===== config.mk =====
export PLATFORM = ihp-sg13g2
export DESIGN_NAME = sram_async_ctrl
export DESIGN_NICKNAME = d
export VERILOG_FILES = /design/src/rtl/sram_async_ctrl.sv
export SDC_FILE = /design/constraint.sdc
export NUM_CORES = 1
export LEC_CHECK = 0
export BUFFER_PORTS_ARGS = -buffer_cell sg13g2_buf_2
export CAP_MARGIN = 20
export CORE_MARGIN = 25
export CORE_UTILIZATION = 53
export DETAILED_ROUTE_END_ITERATION = 7
export GPL_TIMING_DRIVEN = 0
export PLACE_DENSITY = 0.91
export SYNTH_ARGS = -nofsm -noshare
export SYNTH_HDL_FRONTEND = slang
export SYNTH_SLANG_ARGS = --single-unit

===== constraint.sdc =====
create_clock -name clk -period 1.8 [get_ports clk]
set_input_delay 0.09 -clock clk [delete_from_list [all_inputs] [get_ports clk]]
set_output_delay 0.09 -clock clk [all_outputs]
set_load 0.005 [all_outputs]

===== src/rtl/sram_async_ctrl.sv =====
// Sequencer for an external asynchronous SRAM: turns one valid/ready request into
// registered address, data, byte-lane, OE and WE pin activity with configurable timing.
`timescale 1ns/1ps
module sram_async_ctrl #(
  parameter int ADDR_WIDTH = 17,
  parameter int DATA_WIDTH = 16,
  parameter int READ_WAIT  = 2,
  parameter int WRITE_WAIT = 2,
  parameter int TURNAROUND = 1
) (
  input  logic                      clk,
  input  logic                      reset_n,
  input  logic                      req_valid,
  output logic                      req_ready,
  input  logic                      req_write,
  input  logic [ADDR_WIDTH-1:0]     req_addr,
  input  logic [DATA_WIDTH-1:0]     req_wdata,
  input  logic [DATA_WIDTH/8-1:0]   req_be,
  output logic                      rsp_valid,
  output logic [DATA_WIDTH-1:0]     rsp_rdata,
  output logic [ADDR_WIDTH-1:0]     sram_a,
  output logic [DATA_WIDTH-1:0]     sram_dq_out,
  output logic                      sram_dq_oe,
  input  logic [DATA_WIDTH-1:0]     sram_dq_in,
  output logic                      sram_oe_n,
  output logic                      sram_we_n,
  output logic [DATA_WIDTH/8-1:0]   sram_be_n
);

  localparam int NB       = DATA_WIDTH / 8;
  localparam int MAX_RW   = (READ_WAIT > WRITE_WAIT) ? READ_WAIT : WRITE_WAIT;
  localparam int MAX_WAIT = (MAX_RW > TURNAROUND) ? MAX_RW : TURNAROUND;
  localparam int CW       = (MAX_WAIT > 1) ? $clog2(MAX_WAIT) : 1;

  localparam logic [CW-1:0] CNT_RD  = CW'(READ_WAIT - 1);
  localparam logic [CW-1:0] CNT_WR  = CW'(WRITE_WAIT - 1);
  localparam logic [CW-1:0] CNT_TA  = CW'((TURNAROUND > 0) ? TURNAROUND - 1 : 0);
  localparam logic [CW-1:0] CNT_ONE = CW'(1);
  localparam logic [CW-1:0] CNT_ZERO = CW'(0);

  typedef enum logic [2:0] {
    ST_IDLE     = 3'd0,
    ST_RD       = 3'd1,
    ST_WR_SETUP = 3'd2,
    ST_WR_PULSE = 3'd3,
    ST_WR_HOLD  = 3'd4,
    ST_TURN     = 3'd5
  } state_t;

  state_t                  state_r;
  logic [CW-1:0]           cnt_r;
  logic                    ready_r;
  logic                    rsp_valid_r;
  logic [DATA_WIDTH-1:0]   rsp_rdata_r;
  logic [ADDR_WIDTH-1:0]   sram_a_r;
  logic [DATA_WIDTH-1:0]   dq_out_r;
  logic                    dq_oe_r;
  logic                    oe_n_r;
  logic                    we_n_r;
  logic [NB-1:0]           be_n_r;

  // Access sequencer; every pin strobe is a flop so WE/OE cannot glitch.
  always_ff @(posedge clk or negedge reset_n) begin
    if (!reset_n) begin
      state_r     <= ST_IDLE;
      cnt_r       <= CNT_ZERO;
      ready_r     <= 1'b1;
      rsp_valid_r <= 1'b0;
      rsp_rdata_r <= {DATA_WIDTH{1'b0}};
      sram_a_r    <= {ADDR_WIDTH{1'b0}};
      dq_out_r    <= {DATA_WIDTH{1'b0}};
      dq_oe_r     <= 1'b0;
      oe_n_r      <= 1'b1;
      we_n_r      <= 1'b1;
      be_n_r      <= {NB{1'b1}};
    end else begin
      rsp_valid_r <= 1'b0;
      case (state_r)
        ST_IDLE: begin
          if (req_valid) begin
            sram_a_r <= req_addr;
            dq_out_r <= req_wdata;
            be_n_r   <= ~req_be;
            ready_r  <= 1'b0;
            if (req_write) begin
              dq_oe_r <= 1'b1;
              state_r <= ST_WR_SETUP;
            end else begin
              oe_n_r  <= 1'b0;
              cnt_r   <= CNT_RD;
              state_r <= ST_RD;
            end
          end
        end
        ST_RD: begin
          if (cnt_r == CNT_ZERO) begin
            rsp_rdata_r <= sram_dq_in;
            rsp_valid_r <= 1'b1;
            oe_n_r      <= 1'b1;
            be_n_r      <= {NB{1'b1}};
            if (TURNAROUND > 0) begin
              cnt_r   <= CNT_TA;
              state_r <= ST_TURN;
            end else begin
              ready_r <= 1'b1;
              state_r <= ST_IDLE;
            end
          end else begin
            cnt_r <= cnt_r - CNT_ONE;
          end
        end
        ST_TURN: begin
          if (cnt_r == CNT_ZERO) begin
            ready_r <= 1'b1;
            state_r <= ST_IDLE;
          end else begin
            cnt_r <= cnt_r - CNT_ONE;
          end
        end
        ST_WR_SETUP: begin
          we_n_r  <= 1'b0;
          cnt_r   <= CNT_WR;
          state_r <= ST_WR_PULSE;
        end
        ST_WR_PULSE: begin
          if (cnt_r == CNT_ZERO) begin
            we_n_r  <= 1'b1;
            state_r <= ST_WR_HOLD;
          end else begin
            cnt_r <= cnt_r - CNT_ONE;
          end
        end
        ST_WR_HOLD: begin
          // Data stays driven one cycle past the WE rising edge for hold time.
          dq_oe_r <= 1'b0;
          be_n_r  <= {NB{1'b1}};
          ready_r <= 1'b1;
          state_r <= ST_IDLE;
        end
        default: begin
          dq_oe_r <= 1'b0;
          oe_n_r  <= 1'b1;
          we_n_r  <= 1'b1;
          be_n_r  <= {NB{1'b1}};
          ready_r <= 1'b1;
          state_r <= ST_IDLE;
        end
      endcase
    end
  end

  assign req_ready   = ready_r;
  assign rsp_valid   = rsp_valid_r;
  assign rsp_rdata   = rsp_rdata_r;
  assign sram_a      = sram_a_r;
  assign sram_dq_out = dq_out_r;
  assign sram_dq_oe  = dq_oe_r;
  assign sram_oe_n   = oe_n_r;
  assign sram_we_n   = we_n_r;
  assign sram_be_n   = be_n_r;

endmodule


==> summary.txt, run 1 <==
Outcome
  • Status: complete, but fails checks
  • Failing checks: fanout limit

GRT
  • Gr usage total: 8.26%
  • Largest net degree at the start of global routing: 17
  • First-pass GRT wire length: 17,300 um
  • Vias in the first global route: 2,233
  • Total gr overflow: 0
  • Initial antenna violation count: 0

Timing
  • Max-fanout violation count: 1
  • Max Transition Viols Final: 0
  • Max-slew headroom: 90.2%
  • Endpoints failing setup: 0
  • Final Hold Vio Count: 0
  • Setup TNS: 0 ns
  • Clk_skew: 0.00350 ns
  • FMAX: 639 MHz
  • Minimum clock period: 1.56 ns
  • Unrepaired setup endpoints after global routing: no
  • Slew @ Worst Pin: 0.245 ns
  • Period utilization: 86.9%

Logic synthesis
  • Post-synthesis cell area: 0.00455 mm^2
  • Avg Synthesized Cell Area: 26.7 um^2
  • Yosys cell types: 22
  • Seq/Total Area, Yosys: 64.7%
  • Post-Synthesis Cells: 170
  • YS warnings: 1
  • Flops & latches, synth: 60
  • Net Count, Synth: 225

Drt
  • Metal3 wire len: 5010 um
  • Metal2 wire length: 6570 um
  • Metal4 WL post-DR: 271 um
  • Vias per std cell: 5.41
  • Top sig layer: Metal4
  • Total number of vias: 2,007
  • Drt drc: 0
  • WL/cell: 31.9 um
  • Final WL: 11,900 um
  • First drt pass iteration count: 4
  • Routed Antenna Nets: 0
  • Iter 0 DRT Violations: 136

Worst setup path
  • Worst r2r dst: rsp_rdata[2]$_DFFE_PN0P_
  • Worst path depth: 9
  • CP max FO: 8
  • WS Path Type: reg -> reg
  • CP arrival: 1.77 ns
  • Slowest cell on crit path: mux2_1
  • Critical Path End: rsp_rdata[2]$_DFFE_PN0P_
  • Crit. Startpoint: state_r[2]$_DFFE_PN0P_
  • Type of origin of the critical path: flip-flop
  • Required @ worst endpoint: 2.00 ns
  • Critical Path, Cell by Cell: buf_16 -> buf_1 -> nor2_1 -> nand2_1 -> buf_4 -> buf_2 -> buf_4 -> buf_1 -> mux2_1
  • CP Buf/Inv Count: 6
  • Critical R2R Launch: state_r[2]$_DFFE_PN0P_
  • Worst path max stage delay: 0.22 ns
  • Reg2reg setup slack: 0.24 ns
  • R2R depth: 9
  • CP delay by family, top: buffers and inverters
  • Crit end category: flip-flop

Power and ir drop
  • NetSw: 1290 uW
  • Sw frac: 22.3%
  • Sequential share of power: 51.0%
  • Lkg Pwr: 0.168 uW
  • Tot Pwr: 5790 uW
  • P per Cell Area: 834 mW/mm^2
  • Clock share of power: 18.1%
  • Int Power: 4500 uW
  • Max IR drop VDD: 13.3 mV
  • Comb pwr share: 30.9%

Clocking
  • Num Clock Sinks: 60
  • TritonCTS clock tree: built
  • Root Driver: buf_4
  • Clock Pin Slew Worst Setup and Hold Paths: 0.03 ns
  • Clock Path Buffers: 2
  • H-Tree Depth: 4
  • Number of CTS-inserted buffers: 17
  • Post-CTS Setup Inserts: 0
  • Clk Latency, worst-skew pair: 0.33 ns

Layout
  • Fillers: 275
  • Most frequent cells in the layout: 111 x buf_2, 60 x dfrbpq_1, 52 x dlygate4sd3_1, 49 x mux2_1
  • Area growth syn-to-layout: 52.7%
  • # nets final: 424
  • Register area: 0.00294 mm^2
  • Area occupied by multi-input gates: 0.00128 mm^2
  • Share of cells above drive strength 1: 37.5%
  • ANT cells: 0
  • Commonest non-fill, non-tap cell in the layout: buf_2

Die
  • Tap Cells: 0
  • Chip height: 143 um
  • Die area: 0.0203 mm^2
  • IO Pins: 111
  • Die Wd: 143 um
  • Core Rows: 24
  • Core Box Area: 0.00836 mm^2
  • Starting Density: 54.4%

Hold path
  • HP Class: in -> reg

Placed design
  • DP HPWL: 7860 um
  • GPL Wtd Cong: 0.557
  • Port bufs: 110

Run
  • Max cap viols: 0
-- tightest hold or removal path, cell delays in order --
cell and delay, ns:
buf_2 0.08, nand2b_2 0.05, nor3_1 0.04, a21o_1 0.07
-- flip-flops by register name, indices dropped and copies added, names as in the netlist --
register	count
sram_a	17
rsp_rdata	16
sram_dq_out	16
state_r	3
sram_be_n	2
cnt_r	1
req_ready	1
rsp_valid	1
sram_dq_oe	1
sram_oe_n	1
sram_we_n	1
-- Yosys cell counts --
cell type	n	area (um^2)
o21ai_1	5	45.4
nand2_1	4	29.0
dfrbpq_1	60	2940
or2_1	1	9.07
buf_16	4	181
buf_4	2	29.0
a21o_1	3	38.1
and2_1	1	9.07
nor3_1	3	27.2
mux2_1	49	889
buf_8	2	47.2
nor2b_1	2	18.1
inv_1	11	59.9
buf_1	1	7.26
nor2b_2	1	12.7
a22oi_1	3	32.5
a21oi_1	6	54.4
nand2b_2	1	14.5
nand2b_1	2	18.1
a221oi_1	2	29.0
nor2_1	6	43.5
or2_2	1	10.9
-- through the flow --
| stage | hold WS, ns | std cells | cell area (um^2) | worst slack [ns] | util [%] |
|---|---|---|---|---|---|
| 2_1_floorplan | 0.187 | 170 | 4550 | 0.850 | - |
| 3_3_place_gp | 0.282 | 280 | 5540 | 0.772 | 66.3 |
| 3_5_place_dp | 0.283 | 298 | 5670 | 0.152 | 67.9 |
| 4_1_cts | 0.0383 | 371 | 6940 | 0.151 | 83.0 |
| 5_1_grt | 0.0326 | 371 | 6940 | 0.0975 | 83.0 |
| 6_report | 0.0383 | 371 | 6940 | 0.235 | 83.0 |
-- power groups by stage --
stage	sequential (uW)	combinational (uW)	clock, uW
2_1_floorplan	2910	958	0
3_3_place_gp	2920	1620	0
3_5_place_dp	2930	1710	0
4_1_cts	2930	1780	1050
5_1_grt	3000	1940	1120
6_report	2950	1790	1050
-- final cells by class --
| cell class | count | share of cell area [%] |
|---|---|---|
| clock buffer | 17 | 5.65 |
| inverter | 11 | 0.863 |
| buffer | 9 | 3.82 |
| sequential | 60 | 42.4 |
| timing repair buffer | 180 | 28.5 |
| multi-input combinational | 90 | 18.5 |
| clock inverter | 4 | 0.314 |
-- worst min path at each step --
stage,start,endpoint,slack [ns],cells after the start
floorplan,reset_n,cnt_r$_DFFE_PN0P_,0.19,0
global placement,sram_dq_in[0],rsp_rdata[0]$_DFFE_PN0P_,0.28,2
detailed placement,req_addr[2],sram_a[2]$_DFFE_PN0P_,0.28,2
CTS,req_valid,sram_oe_n$_DFFE_PN1P_,0.04,4
global route,req_valid,sram_be_n[0]$_DFFE_PN1P_,0.03,4
finish,req_valid,sram_oe_n$_DFFE_PN1P_,0.04,4
-- layer usage --
metal / vias up / GRT usage [%]
Metal5: - / 0
Metal4: 0 / 0.210
Metal3: 50 / 12.1
Metal2: 915 / 22.0
Metal1: 1042 / -
-- kinds of logic after synthesis --
family,after synthesis,share of synthesized area (%)
DFF,60,64.7
and+or+nand+nor,22,4.23
buffers and inverters,20,7.15
AOI/OAI and AO/OA,19,4.39
muxes,49,19.6
-- timing repair --
item	4_1_cts	5_1_grt
endpoints found under the setup margin	0	4
hold buffers	52	0
gates resized for setup	0	1
hold endpoints to repair	52	0
(Power assumes the default switching activity.)
==> run 2, diff against run 1 <==
--- a/config.mk
+++ b/config.mk
@@ -12,6 +12,7 @@
 export DETAILED_ROUTE_END_ITERATION = 7
 export GPL_TIMING_DRIVEN = 0
 export PLACE_DENSITY = 0.91
+export RECOVER_POWER = 50
 export SYNTH_ARGS = -nofsm -noshare
 export SYNTH_HDL_FRONTEND = slang
 export SYNTH_SLANG_ARGS = --single-unit
==> run 2 against run 1 <==
Compared with the run above:
- the flow still finishes with violations (fanout limit)
- sequential cell count unchanged
- die area unchanged
- sequential share of layout area up 0.32 points
- core utilization down 0.63 points
- register-to-register slack about the same
- via count up 0.90%
- critical path depth unchanged
==> summary.txt, run 2 (synthesis gave the netlist of run 1 again) <==
Die
  • Starting Density: 54.4%
  • Die Wd: 143 um
  • IO Pins: 111
  • Chip height: 143 um
  • Core Box Area: 0.00836 mm^2
  • Tap Cells: 0
  • Core Rows: 24
  • Die area: 0.0203 mm^2

GRT
  • First-pass GRT wire length: 17,300 um
  • Vias in the first global route: 2,233
  • Largest net degree at the start of global routing: 17
  • Initial antenna violation count: 0
  • Gr usage total: 8.26%
  • Total gr overflow: 0

Layout
  • Share of cells above drive strength 1: 29.6%
  • Layout Cells excl Fill: 371
  • Register area: 0.00294 mm^2
  • ANT cells: 0
  • # nets final: 424
  • Area growth syn-to-layout: 51.5%
  • Area occupied by multi-input gates: 0.00128 mm^2
  • Most frequent cells in the layout: 82 x buf_2, 60 x dfrbpq_1, 52 x dlygate4sd3_1, 49 x mux2_1, 47 x buf_1
  • Fillers: 289
  • Commonest non-fill, non-tap cell in the layout: buf_2
  • Max reg flops: 17

Worst setup path
  • Worst r2r dst: rsp_rdata[2]$_DFFE_PN0P_
  • CP max FO: 8
  • CP arrival: 1.76 ns
  • Type of origin of the critical path: flip-flop
  • Crit. Startpoint: state_r[2]$_DFFE_PN0P_
  • R2R depth: 9
  • WS Path Type: reg -> reg
  • Crit end category: flip-flop
  • Required @ worst endpoint: 2.00 ns
  • Reg2reg setup slack: 0.25 ns
  • Critical R2R Launch: state_r[2]$_DFFE_PN0P_
  • Critical Path End: rsp_rdata[2]$_DFFE_PN0P_

Clocking
  • Root Driver: buf_4
  • Clock Pin Slew Worst Setup and Hold Paths: 0.03 ns
  • Num Clock Sinks: 60
  • Number of CTS-inserted buffers: 17
  • H-Tree Depth: 4
  • Post-CTS Setup Inserts: 0
  • Clock Path Buffers: 2
  • TritonCTS clock tree: built
  • Clk Latency, worst-skew pair: 0.33 ns

Drt
  • Routed Antenna Nets: 0
  • Total number of vias: 2,025
  • Vias per std cell: 5.46
  • Iter 0 DRT Violations: 165
  • Metal4 WL post-DR: 258 um
  • Final WL: 11,800 um
  • Metal2 wire length: 6550 um
  • Drt drc: 0
  • WL/cell: 31.8 um
  • First drt pass iteration count: 4
  • Metal3 wire len: 5000 um

Timing
  • Setup TNS: 0 ns
  • Final Hold Vio Count: 0
  • Clk_skew: 0.00328 ns
  • Slew @ Worst Pin: 0.247 ns
  • Max Transition Viols Final: 0
  • Final hold slack: 0.0421 ns
  • Period utilization: 86.2%
  • Max-slew headroom: 90.2%
  • Max-fanout violation count: 1
  • Minimum clock period: 1.55 ns
  • Endpoints failing setup: 0
  • FMAX: 645 MHz
  • Unrepaired setup endpoints after global routing: no

Placed design
  • DP HPWL: 7860 um
  • Placed Instances: 298
  • Port bufs: 110
  • GPL Wtd Cong: 0.557

Power and ir drop
  • Max IR drop VDD: 13.4 mV
  • Lkg Pwr: 0.168 uW
  • P per Cell Area: 830 mW/mm^2
  • Tot Pwr: 5720 uW

Hold path
  • HP Class: in -> reg

Outcome
  • Failing checks: fanout limit
  • Status: complete, but fails checks

Run
  • Max cap viols: 0
## run 2: metal layers
layer / vias up / part of all wire, % / track usage, %
Metal1: 1044 / - / -
Metal2: 926 / 55 / 22.0
Metal3: 55 / 42 / 12.1
Metal4: 0 / 2.2 / 0.210
Metal5: - / 0 / 0
## run 2: what timing repair did
action | 4_1_cts | 5_1_grt
hold endpoints to repair | 52 | 0
setup endpoints to repair | 0 | 4
gates resized for setup | 0 | 1
hold buffers | 52 | 0
## run 2: worst max-delay path, cell delays in order, from the launching register on
cell and delay, ns:
dfrbpq_1 0.21, buf_16 0.09, buf_1 0.15, nor2_1 0.11, nand2_1 0.06, buf_4 0.10, buf_2 0.15, buf_4 0.14
buf_1 0.20, mux2_1 0.22
## run 2: layout make-up
cell class,instances,area share (%)
sequential,60,42.7
timing repair buffer,180,28.0
multi-input combinational,90,18.6
clock buffer,17,5.69
clock inverter,4,0.316
inverter,11,0.870
buffer,9,3.85
## run 2: worst min path at each step
stage	startpoint	endpoint	cells after the start
6_report	req_valid	sram_oe_n$_DFFE_PN1P_	4
4_1_cts	req_valid	sram_oe_n$_DFFE_PN1P_	4
3_3_place_gp	sram_dq_in[0]	rsp_rdata[0]$_DFFE_PN0P_	2
5_1_grt	req_valid	sram_be_n[0]$_DFFE_PN1P_	4
2_1_floorplan	reset_n	cnt_r$_DFFE_PN0P_	0
3_5_place_dp	req_addr[2]	sram_a[2]$_DFFE_PN0P_	2
## run 2: where the power goes
| part | switching [uW] | internal (uW) |
|---|---|---|
| sequential | 233 | 2710 |
| clock | 373 | 674 |
| combinational | 673 | 1050 |
## run 2: stage by stage
| step | util (%) | setup WS, ns | area, um^2 |
|---|---|---|---|
| 6_report | 82.4 | 0.249 | 6890 |
| 5_1_grt | 82.4 | 0.0975 | 6890 |
| 4_1_cts | 83.0 | 0.151 | 6940 |
| 3_5_place_dp | 67.9 | 0.152 | 5670 |
| 3_3_place_gp | 66.3 | 0.772 | 5540 |
| 2_1_floorplan | - | 0.850 | 4550 |
